## src/rtl/uart_pkg.sv

```systemverilog
// Shared UART definitions: transmit-controller state encoding and frame-counter width.
package uart_pkg;

  localparam int FRAME_CNT_W = 16;

  localparam logic [2:0] ST_IDLE      = 3'd0;
  localparam logic [2:0] ST_POP       = 3'd1;
  localparam logic [2:0] ST_CAPTURE   = 3'd2;
  localparam logic [2:0] ST_START     = 3'd3;
  localparam logic [2:0] ST_WAIT_ACK  = 3'd4;
  localparam logic [2:0] ST_WAIT_DONE = 3'd5;
  localparam logic [2:0] ST_GAP       = 3'd6;

endpackage

```

## src/rtl/uart_gap_timer.sv

```systemverilog
// Loadable down-counter that flags its last counting clock; shared by UART TX and RX.
module uart_gap_timer #(
  parameter int CNT_W = 8
) (
  input  logic             clk,
  input  logic             rst,
  input  logic             load,
  input  logic [CNT_W-1:0] load_val,
  input  logic             count,
  output logic             done
);

  logic [CNT_W-1:0] cnt;

  always_ff @(posedge clk) begin
    if (rst) begin
      cnt <= '0;
    end else if (load) begin
      cnt <= load_val;
    end else if (count && cnt != '0) begin
      cnt <= cnt - 1'b1;
    end
  end

  // done marks the clock on which the count reaches its final value of 1
  assign done = (cnt == CNT_W'(1));

endmodule

```

## src/rtl/uart_tx_fifo_ctrl.sv

```systemverilog
// Pulls bytes from an external TX FIFO and hands them one frame at a time to a UART transmitter.
module uart_tx_fifo_ctrl
  import uart_pkg::*;
#(
  parameter int DATA_SIZE = 8,
  parameter int GAP_BITS  = 8
) (
  input  logic                   clk,
  input  logic                   rst,
  input  logic                   enable,
  input  logic [GAP_BITS-1:0]    gap_cycles,
  input  logic                   fifo_empty,
  input  logic [DATA_SIZE-1:0]   fifo_data,
  output logic                   fifo_rd_en,
  input  logic                   tx_busy,
  output logic                   tx_start,
  output logic [DATA_SIZE-1:0]   tx_data,
  output logic [FRAME_CNT_W-1:0] frames_sent,
  output logic                   active
);

  logic [2:0] state;
  logic [2:0] next_state;
  logic       frame_done;
  logic       gap_load;
  logic       gap_done;

  assign frame_done = (state == ST_WAIT_DONE) && !tx_busy;
  // gap_cycles is sampled only here, so later edits never stretch or cut the running gap
  assign gap_load   = frame_done && (gap_cycles != '0);

  always_comb begin
    next_state = state;
    case (state)
      ST_IDLE:      if (enable && !fifo_empty) next_state = ST_POP;
      ST_POP:       next_state = ST_CAPTURE;
      ST_CAPTURE:   next_state = ST_START;
      ST_START:     next_state = ST_WAIT_ACK;
      ST_WAIT_ACK:  if (tx_busy) next_state = ST_WAIT_DONE;
      ST_WAIT_DONE: if (!tx_busy) next_state = (gap_cycles == '0) ? ST_IDLE : ST_GAP;
      ST_GAP:       if (gap_done) next_state = ST_IDLE;
      default:      next_state = ST_IDLE;
    endcase
  end

  uart_gap_timer #(
    .CNT_W(GAP_BITS)
  ) u_gap_timer (
    .clk      (clk),
    .rst      (rst),
    .load     (gap_load),
    .load_val (gap_cycles),
    .count    (state == ST_GAP),
    .done     (gap_done)
  );

  // Strobes are decoded from next_state so they are registered yet coincide with their state
  always_ff @(posedge clk) begin
    if (rst) begin
      state       <= ST_IDLE;
      fifo_rd_en  <= 1'b0;
      tx_start    <= 1'b0;
      active      <= 1'b0;
      tx_data     <= '0;
      frames_sent <= '0;
    end else begin
      state      <= next_state;
      fifo_rd_en <= (next_state == ST_POP);
      tx_start   <= (next_state == ST_START);
      active     <= (next_state != ST_IDLE);
      if (state == ST_CAPTURE) tx_data <= fifo_data;
      if (frame_done) frames_sent <= frames_sent + 1'b1;
    end
  end

endmodule

```

## config.mk

```make
export PLATFORM = asap7
export DESIGN_NAME = uart_tx_fifo_ctrl
export DESIGN_NICKNAME = d
export VERILOG_FILES = /design/src/rtl/uart_pkg.sv /design/src/rtl/uart_gap_timer.sv /design/src/rtl/uart_tx_fifo_ctrl.sv
export SDC_FILE = /design/constraint.sdc
export NUM_CORES = 1
export LEC_CHECK = 0
export BUFFER_PORTS_ARGS = -buffer_cell BUFx3_ASAP7_75t_R
export CORE_MARGIN = 1.2
export CORE_UTILIZATION = 39
export CORNER = TC
export CTS_BUF_LIST = BUFx8_ASAP7_75t_R
export CTS_CLUSTER_DIAMETER = 5
export CTS_CLUSTER_SIZE = 10
export DETAILED_ROUTE_END_ITERATION = 8
export HOLD_SLACK_MARGIN = 2.0
export PLACE_DENSITY = 0.62
export SYNTH_ARGS = -nofsm -noshare
export SYNTH_HDL_FRONTEND = slang
export SYNTH_HIERARCHICAL = 1
export SYNTH_MINIMUM_KEEP_SIZE = 0
export SYNTH_SLANG_ARGS = --single-unit
```

## constraint.sdc

```tcl
# times in ps, capacitances in fF
create_clock -name clk -period 480 [get_ports clk]
set_input_delay 96 -clock clk [delete_from_list [all_inputs] [get_ports clk]]
set_output_delay 96 -clock clk [all_outputs]
set_load 5 [all_outputs]
```

==> results of run 1 <==
path summary, 6_finish.rpt:
kind / startpoint / to / slack [ps]
min reg2reg: frames_sent[11]$_SDFFE_PP0P_ / frames_sent[11]$_SDFFE_PP0P_ / 60
max reg2reg: state[1]$_SDFF_PP0_ / u_gap_timer/cnt[3]$_SDFFE_PP0P_ / 174
max: state[1]$_SDFF_PP0_ / u_gap_timer/cnt[3]$_SDFFE_PP0P_ / 174
min: frames_sent[11]$_SDFFE_PP0P_ / frames_sent[11]$_SDFFE_PP0P_ / 60
routing by layer:
metal	track usage [%]	share of wire, %
M4	2.53	8.0
M5	2.30	5.0
M2	13.1	43
M7	0	0
M3	9.60	43
M6	0	0
worst reg2reg max path, stage delays in order, from the launching register on:
cell and delay [ps]:
DFFHQNx1 69, INVx1 34, OR3x1 36, NOR2x1 21, BUFx3 34, OR3x1 34, OA211x2 36, OA211x2 38
state kept, by name (all words and copies together), names as in the netlist:
name,flops
frames_sent,16
tx_data,8
u_gap_timer/cnt,8
state,3
active,1
fifo_rd_en,1
tx_start,1
placed cells by master (no fill, tap or decap), types with 2 or more instances in the layout:
master / instances
OR5x1: 3
OAI21x1: 9
OR4x1: 4
AND3x2: 4
INVx1: 41
AO21x1: 8
AND3x1: 12
OR2x2: 8
XNOR2x2: 4
AOI211x1: 3
DFFHQNx1: 38
OR3x1: 15
AND4x2: 4
NOR2x1: 5
OA21x2: 6
AND2x2: 7
AOI21x1: 7
OA211x2: 12
BUFx3: 49
NAND2x1: 16
AND5x1: 2
BUFx8: 6
stage by stage:
step / power [mW] / cell area [um^2] / setup slack (ps) / std cells / hold WS (ps)
2_1_floorplan: 0.170 / 28.0 / 162 / 223 / 56.7
3_3_place_gp: 0.187 / 33.6 / 149 / 326 / 60.4
3_5_place_dp: 0.187 / 33.6 / 146 / 326 / 60.1
4_1_cts: 0.258 / 34.7 / 174 / 332 / 60.3
5_1_grt: 0.265 / 34.7 / 163 / 332 / 61.8
6_report: 0.257 / 34.7 / 174 / 332 / 59.9
layout make-up:
cell class | instances | share of cell area, %
Multi-Input combinational cell | 138 | 42.4
Tap cell | 60 | 5.05
Timing Repair Buffer | 49 | 12.4
Clock buffer | 6 | 3.03
Sequential cell | 38 | 32.0
Inverter | 41 | 5.17
power by group through the flow:
stage	Combinational (mW)	Clock (mW)	Sequential (mW)
after global placement	0.0659	0	0.122
after global routing	0.0693	0.0768	0.119
after CTS	0.0661	0.0738	0.119
final	0.0656	0.0724	0.119
after detailed placement	0.0659	0	0.122
after floorplan	0.0497	0	0.121
cells by family (layout without fill, tap and decap cells):
logic type | after synthesis | after routing | synth area share [%]
flops | 38 | 38 | 39.5
buf+inv | 47 | 96 | 8.01
compound gates | 47 | 47 | 19.5
simple gates | 86 | 86 | 30.0
xor+xnor | 5 | 5 | 2.91
==> run metrics, run 1 <==
Hold/Removal Path Class flop to flop; worst slew pin tran 152 ps; die height 10.9 um; gr usage total 5.61%; pwr dens 7410 mW/mm^2; Int Pwr 0.184 mW; top cells by instance count after synthesis INVx1, DFFHQNx1, NAND2x1; Synth Register Bits 38; worst-path cell chain INVx1 > OR3x1 > NOR2x1 > BUFx3 > OR3x1 > OA211x2 > OA211x2; largest net degree at the start of global routing 25; total CTS buffers 5; share of total power in the clock network 28.2%; drt first-iter violations 84; Synth async-reset ratio 0%; P&R area growth vs syn 23.7%; CP Class flop to flop; Sink Count 38; CTS Hold Bufs 0; vias per inst 6.23; row cnt 30; Initial Utilization 41.1%; ANT cells 0; Peak VDD IR 1.61 mV; post-synth top area cell DFFHQNx1; CP max stage cell DFFHQNx1; most common cell in the netlist INVx1; Top FF cell, synth DFFHQNx1; Critical Path Source Type flop; slew margin rel. 52.5%; register area share after synthesis 39.5%; Data required, critical path 522 ps; Final Skew 1.78 ps; FF+latch area 11.1 um^2; clock root buffer BUFx8; critical path depth 7; Buf+Inv Stages, Crit Path 2; area share of the largest cell type after synthesis 39.5%; slowest stage delay, CP 69 ps; Congestion Overflow GR 0; drt drc 0; Port Buffers 47; Die Wd 10.9 um; H-Tree Depth 2; die area 118 um^2; M4 wire len 43 um; Max clock buf depth 2; outcome complete, no violations; Synth cell types 31; M3 wire length 231 um; Sw Ratio 28.3%; DR WL/cell 1.61 um; CP arrival 348 ps; HPWL Detailed 405 um; NumNets Final 294; worst r2r path cells 7; share of layout cells above drive strength 1 39.0%; hold path depth 1; Max FO, Critical Path 15; unrepaired setup endpoints after global routing no; Via Count 2,067; crit end category flop; post-CTS setup buffer count 0; I/O pin total 48; Final Slew Violations 0; syn nets 244; number of gates resized after CTS 0; M2 WL 232 um; combinational share of power 25.6%; core box area 68.2 um^2; MaxCap Viol Count 0; Leakage 35.0 nW; area of the multi-input gates 14.7 um^2; Fin. Hold Viols 0; Top Family by Delay on Critical Path simple AND/OR/NAND/NOR gates; Mapped Cells 223; Setup TNS Final 0 ps; Util after Layout 50.8%; Peak Freq 3260 MHz; routability cong. 0.525; Psw 0.0726 mW; vias in the first global route 1,977; average size of a mapped cell 0.126 um^2; CTS clk-pin slew, worst paths 15 ps; Min Clock Period, post-route 306 ps; 1st-pass router iterations 2; worst skew pair latency 47 ps; global-route wire length before repair 891 um; final antenna-violating net count 0; Setup violations, final 0; Mapped Area 28.0 um^2; Reg power frac 46.2%; final WL 535 um; synth top area cells DFFHQNx1, INVx1, NAND2x1; Tcrit/Tclk final 63.8%; CTS tree done; Filler cells 388; Warnings, synthesis 33
Note: power is estimated with default switching activity, not from simulation.
==> run 2: changes to the inputs <==
- ABC_AREA: unset -> 1
- PLACE_DENSITY: 0.62 -> 0.63
- clock period: 480 -> 260 ps (I/O delays scaled with it)
==> run metrics, run 2 <==
drt drc 0; HPWL Detailed 448 um; pwr dens 9940 mW/mm^2; Max clock buf depth 2; Setup violations, final 0; Final Skew 2.81 ps; largest registers frames_sent: 16 flops, tx_data: 8 flops, u_gap_timer/cnt: 8 flops; post-CTS setup buffer count 0; unrepaired setup endpoints after global routing no; row cnt 32; share of total power in the clock network 33.6%; Synth async-reset ratio 0%; synth top area cells DFFHQNx1, OA21x2, NAND2x1; average size of a mapped cell 0.124 um^2; worst slew pin tran 55.9 ps; commonest non-fill, non-tap cells in the layout BUFx3, INVx1, DFFHQNx1; Synth cell types 30; Tcrit/Tclk final 94.8%; slowest stage delay, CP 70 ps; Via Count 2,115; Congestion Overflow GR 0; CP arrival 291 ps; area share of the largest cell type after synthesis 35.3%; Final Slew Violations 0; die height 11.4 um; Leakage 40.5 nW; worst-path cell chain NOR2x2 > NAND3x2 > BUFx3 > NOR3x2 > NAND3x2 > AND2x2 > NOR2x2; crit end category flop; final antenna-violating net count 0; share of layout cells above drive strength 1 42.5%; Setup TNS Final 0 ps; Critical Path Source Type flop; max FFs per register 16; Initial Utilization 40.7%; Reg power frac 48.1%; CTS tree done; 1st-pass router iterations 4; CP max stage cell DFFHQNx1; Buf+Inv Stages, Crit Path 1; Psw 0.104 mW; vias per inst 5.54; register area share after synthesis 35.3%; Power Total 0.393 mW; Sink Count 38; Mapped Cells 253; Die Wd 11.4 um; I/O pin total 48; largest net degree at the start of global routing 16; Port Buffers 47; Filler cells 434; clock root buffer BUFx8; Top Family by Delay on Critical Path simple AND/OR/NAND/NOR gates; final instance area 39.6 um^2; vias in the first global route 2,190; largest reg by FF count frames_sent; Mapped Area 31.3 um^2; combinational share of power 18.4%; Max FO, Critical Path 7; Synth Register Bits 38; NumNets Final 338; post-synth top area cell DFFHQNx1; Data required, critical path 305 ps; most common cell after layout, fill and taps aside BUFx3; Top FF cell, synth DFFHQNx1; CP Class flop to flop; Post-Place Cell Area 38.5 um^2; top cells by instance count after synthesis INVx1, DFFHQNx1, OA21x2; Peak Freq 4060 MHz; global-route wire length before repair 928 um; outcome complete, no violations; total CTS buffers 5; syn nets 274; Warnings, synthesis 33; die area 129 um^2; routability cong. 0.563; DR WL/cell 1.45 um; gr usage total 5.64%; CTS Hold Bufs 0; Int Pwr 0.290 mW; slew margin rel. 82.5%; final WL 553 um; Peak VDD IR 3.37 mV; most common cell in the netlist INVx1; core box area 77.0 um^2; ANT cells 0; Hold/Removal Path Class input pin to flop; worst skew pair latency 48 ps; H-Tree Depth 2; MaxCap Viol Count 0; Fin. Hold Viols 0; CTS clk-pin slew, worst paths 16 ps; drt first-iter violations 35; P&R area growth vs syn 26.2%; number of gates resized after CTS 0; Min Clock Period, post-route 247 ps; Sw Ratio 26.3%
-- run 2: cell types whose count changed after synthesis, sizes merged, moves of 5 or more --
cell	change
NOR2	+26
AND4	-5
AND2	+5
OA21	+20
OR2	-5
AOI21	+8
NAND3	+5
INV	+5
AND3	-6
NAND2	+11
OR3	-12
OA211	-12
-- run 2: cell type report --
cell class,count,area [um^2],area share [%]
Clock inverter,3,0.204,0.516
Clock buffer,5,0.875,2.21
Multi-Input combinational cell,163,17.8,45.1
Tap cell,64,1.87,4.72
Inverter,46,2.13,5.38
Sequential cell,38,11.1,28.0
Timing Repair Buffer,63,5.57,14.1
-- run 2: layer usage --
metal	routed length (um)	vias up	GRT usage, %	part of all wire, %
M7	0	-	0	0
M6	0	0	0	0
M5	36	0	2.79	6.5
M4	46	34	2.51	8.3
M3	250	85	10.3	45
M2	219	1068	12.1	40
M1	-	928	-	-
-- run 2: cell families (layout without fill, tap and decap cells) --
group,count (synthesis),count (layout),share of synthesized area [%]
AND/OR/NAND/NOR,100,100,34.3
AO/OA/AOI/OAI,61,61,21.3
XOR/XNOR,2,2,1.02
buffers and inverters,52,117,7.95
flip-flops,38,38,35.3
-- run 2: power groups by stage --
stage	Combinational [mW]	Clock, mW	Sequential (mW)
final	0.0722	0.132	0.189
after global routing	0.0761	0.142	0.189
after CTS	0.0732	0.136	0.189
after detailed placement	0.0730	0	0.195
after global placement	0.0728	0	0.195
after floorplan	0.0491	0	0.196
-- run 2: per-stage QoR --
| stage | utilization (%) | hold slack (ps) | cells | setup slack (ps) |
|---|---|---|---|---|
| global route | 51.4 | 23.3 | 382 | 1.63 |
| CTS | 51.4 | 24.6 | 382 | 8.49 |
| floorplan | - | 58.3 | 253 | -12.8 |
| detailed placement | 50.0 | 59.8 | 374 | 5.18 |
| finish | 51.4 | 25.9 | 382 | 13.4 |
| global placement | 50.0 | 60.9 | 374 | 9.10 |
-- run 2: worst register-to-register path, stage by stage (launching register included) --
cell	delay (ps)
DFFHQNx1	70
NOR2x2	26
NAND3x2	29
BUFx3	30
NOR3x2	25
NAND3x2	26
AND2x2	27
NOR2x2	11
-- run 2: final timing paths --
kind,to,start,depth (start not counted),slack [ps]
worst max register to register,frames_sent[13]$_SDFFE_PP0P_,state[2]$_SDFF_PP0_,7,13
worst min register to register,frames_sent[3]$_SDFFE_PP0P_,frames_sent[3]$_SDFFE_PP0P_,1,61
worst min-delay path,tx_data[4]$_SDFFE_PP0P_,fifo_data[4],2,26
worst max-delay path,frames_sent[13]$_SDFFE_PP0P_,state[2]$_SDFF_PP0_,7,13
==> run 3: changes to the inputs <==
- CTS_BUF_LIST: BUFx8_ASAP7_75t_R -> BUFx4_ASAP7_75t_R BUFx8_ASAP7_75t_R BUFx16f_ASAP7_75t_R
==> run metrics, run 3 (synthesis gave the netlist of run 2 again) <==
outcome complete, no violations; RR Startpoint state[2]$_SDFF_PP0_; number of gates resized after CTS 0; Setup violations, final 0; worst slew pin tran 55.9 ps; Power Total 0.365 mW; CP max stage cell DFFHQNx1; Tcrit/Tclk final 95.2%; drt drc 0; 1st-pass router iterations 4; CTS Hold Bufs 0; final cell count without fillers 382; pwr dens 9290 mW/mm^2; die height 11.4 um; CP Class flop to flop; MaxCap Viol Count 0; die area 129 um^2; Final Slew Violations 0; critical path depth 7; Filler cells 436; Buf+Inv Stages, Crit Path 1; slowest stage delay, CP 72 ps; Hold/Removal Path Class input pin to flop; NumNets Final 338; Max clock buf depth 2; core box area 77.0 um^2; final instance area 39.2 um^2; largest registers frames_sent: 16 flops, tx_data: 8 flops, u_gap_timer/cnt: 8 flops; drt first-iter violations 30; H-Tree Depth 2; crit end category flop; Endpoint, Worst Hold tx_data[4]$_SDFFE_PP0P_; worst slack, placed 5.18 ps; final WL 552 um; most common cell after layout, fill and taps aside BUFx3; final setup margin 12.6 ps; Fin Hold WS 15.4 ps; CTS clk-pin slew, worst paths 24 ps; Fin. Hold Viols 0; largest net degree at the start of global routing 16; flop2flop setup slack 13 ps; CTS tree done; Top Family by Delay on Critical Path simple AND/OR/NAND/NOR gates; commonest non-fill, non-tap cells in the layout BUFx3, INVx1, DFFHQNx1; row cnt 32; global-route wire length before repair 927 um; reg-to-reg endpoint frames_sent[13]$_SDFFE_PP0P_; total CTS buffers 5; I/O pin total 48; worst-path cell chain NOR2x2 > NAND3x2 > BUFx3 > NOR3x2 > NAND3x2 > AND2x2 > NOR2x2; Util after Layout 51.0%; Max FO, Critical Path 7; post-CTS setup buffer count 0; share of layout cells above drive strength 1 42.8%; Hold Startpoint fifo_data[4]; Initial Utilization 40.7%; worst r2r path cells 7; slew margin rel. 82.5%; unrepaired setup endpoints after global routing no; Critical Path Source Type flop; Leakage 40.0 nW; vias per inst 5.56; Sink Count 38; Post-Place Cell Area 38.5 um^2; largest reg by FF count frames_sent; Data required, critical path 314 ps; ANT cells 0; hold path depth 2; gr usage total 5.66%; clock root buffer BUFx4; routability cong. 0.563; Min Clock Period, post-route 247 ps; HPWL Detailed 448 um; Final Skew 3.84 ps; vias in the first global route 2,189; Peak VDD IR 2.76 mV; Peak Freq 4040 MHz; Port Buffers 47; worst skew pair latency 56 ps; P&R area growth vs syn 25.2%; final antenna-violating net count 0; Congestion Overflow GR 0; Placed Cells 374; Setup TNS Final 0 ps; CP arrival 301 ps; max FFs per register 16; DR WL/cell 1.45 um; Die Wd 11.4 um; Via Count 2,123
run 3: worst reg2reg max path, stage by stage, from the launching register on:
cell and delay [ps]:
DFFHQNx1 72, NOR2x2 26, NAND3x2 29, BUFx3 30, NOR3x2 25, NAND3x2 26
AND2x2 27, NOR2x2 11
run 3: how the worst max path moves through the flow:
| stage | from | slack, ps | to |
|---|---|---|---|
| after floorplan | state[1]$_SDFF_PP0_ | -13 | u_gap_timer/cnt[3]$_SDFFE_PP0P_ |
| after global placement | state[2]$_SDFF_PP0_ | 9 | frames_sent[13]$_SDFFE_PP0P_ |
| after CTS | state[2]$_SDFF_PP0_ | 8 | frames_sent[13]$_SDFFE_PP0P_ |
| final | state[2]$_SDFF_PP0_ | 13 | frames_sent[13]$_SDFFE_PP0P_ |
| after detailed placement | state[2]$_SDFF_PP0_ | 5 | frames_sent[13]$_SDFFE_PP0P_ |
| after global routing | state[2]$_SDFF_PP0_ | 0.7 | u_gap_timer/cnt[5]$_SDFFE_PP0P_ |
run 3: power breakdown:
| group | total, mW | internal, mW | switching, mW |
|---|---|---|---|
| combinational | 0.0722 | 0.0339 | 0.0383 |
| clock | 0.105 | 0.0450 | 0.0600 |
| sequential | 0.187 | 0.184 | 0.00300 |
| total | 0.365 | 0.263 | 0.101 |
run 3: per-layer routing:
layer / part of all wire (%) / routed length (um) / GRT usage, %
M2: 40 / 221 / 12.2
M3: 45 / 250 / 10.3
M4: 8.0 / 44 / 2.70
M5: 6.3 / 35 / 2.70
M6: 0 / 0 / 0
M7: 0 / 0 / 0
run 3: cell type report:
class                      instances  area (um^2)  share of cell area [%]
sequential                        38         11.1                    28.2
clock inverter                     2        0.160                   0.409
timing repair buffer              63         5.57                    14.2
tap                               64         1.87                    4.75
clock buffer                       6        0.612                    1.56
multi-input combinational        163         17.8                    45.4
inverter                          46         2.13                    5.42
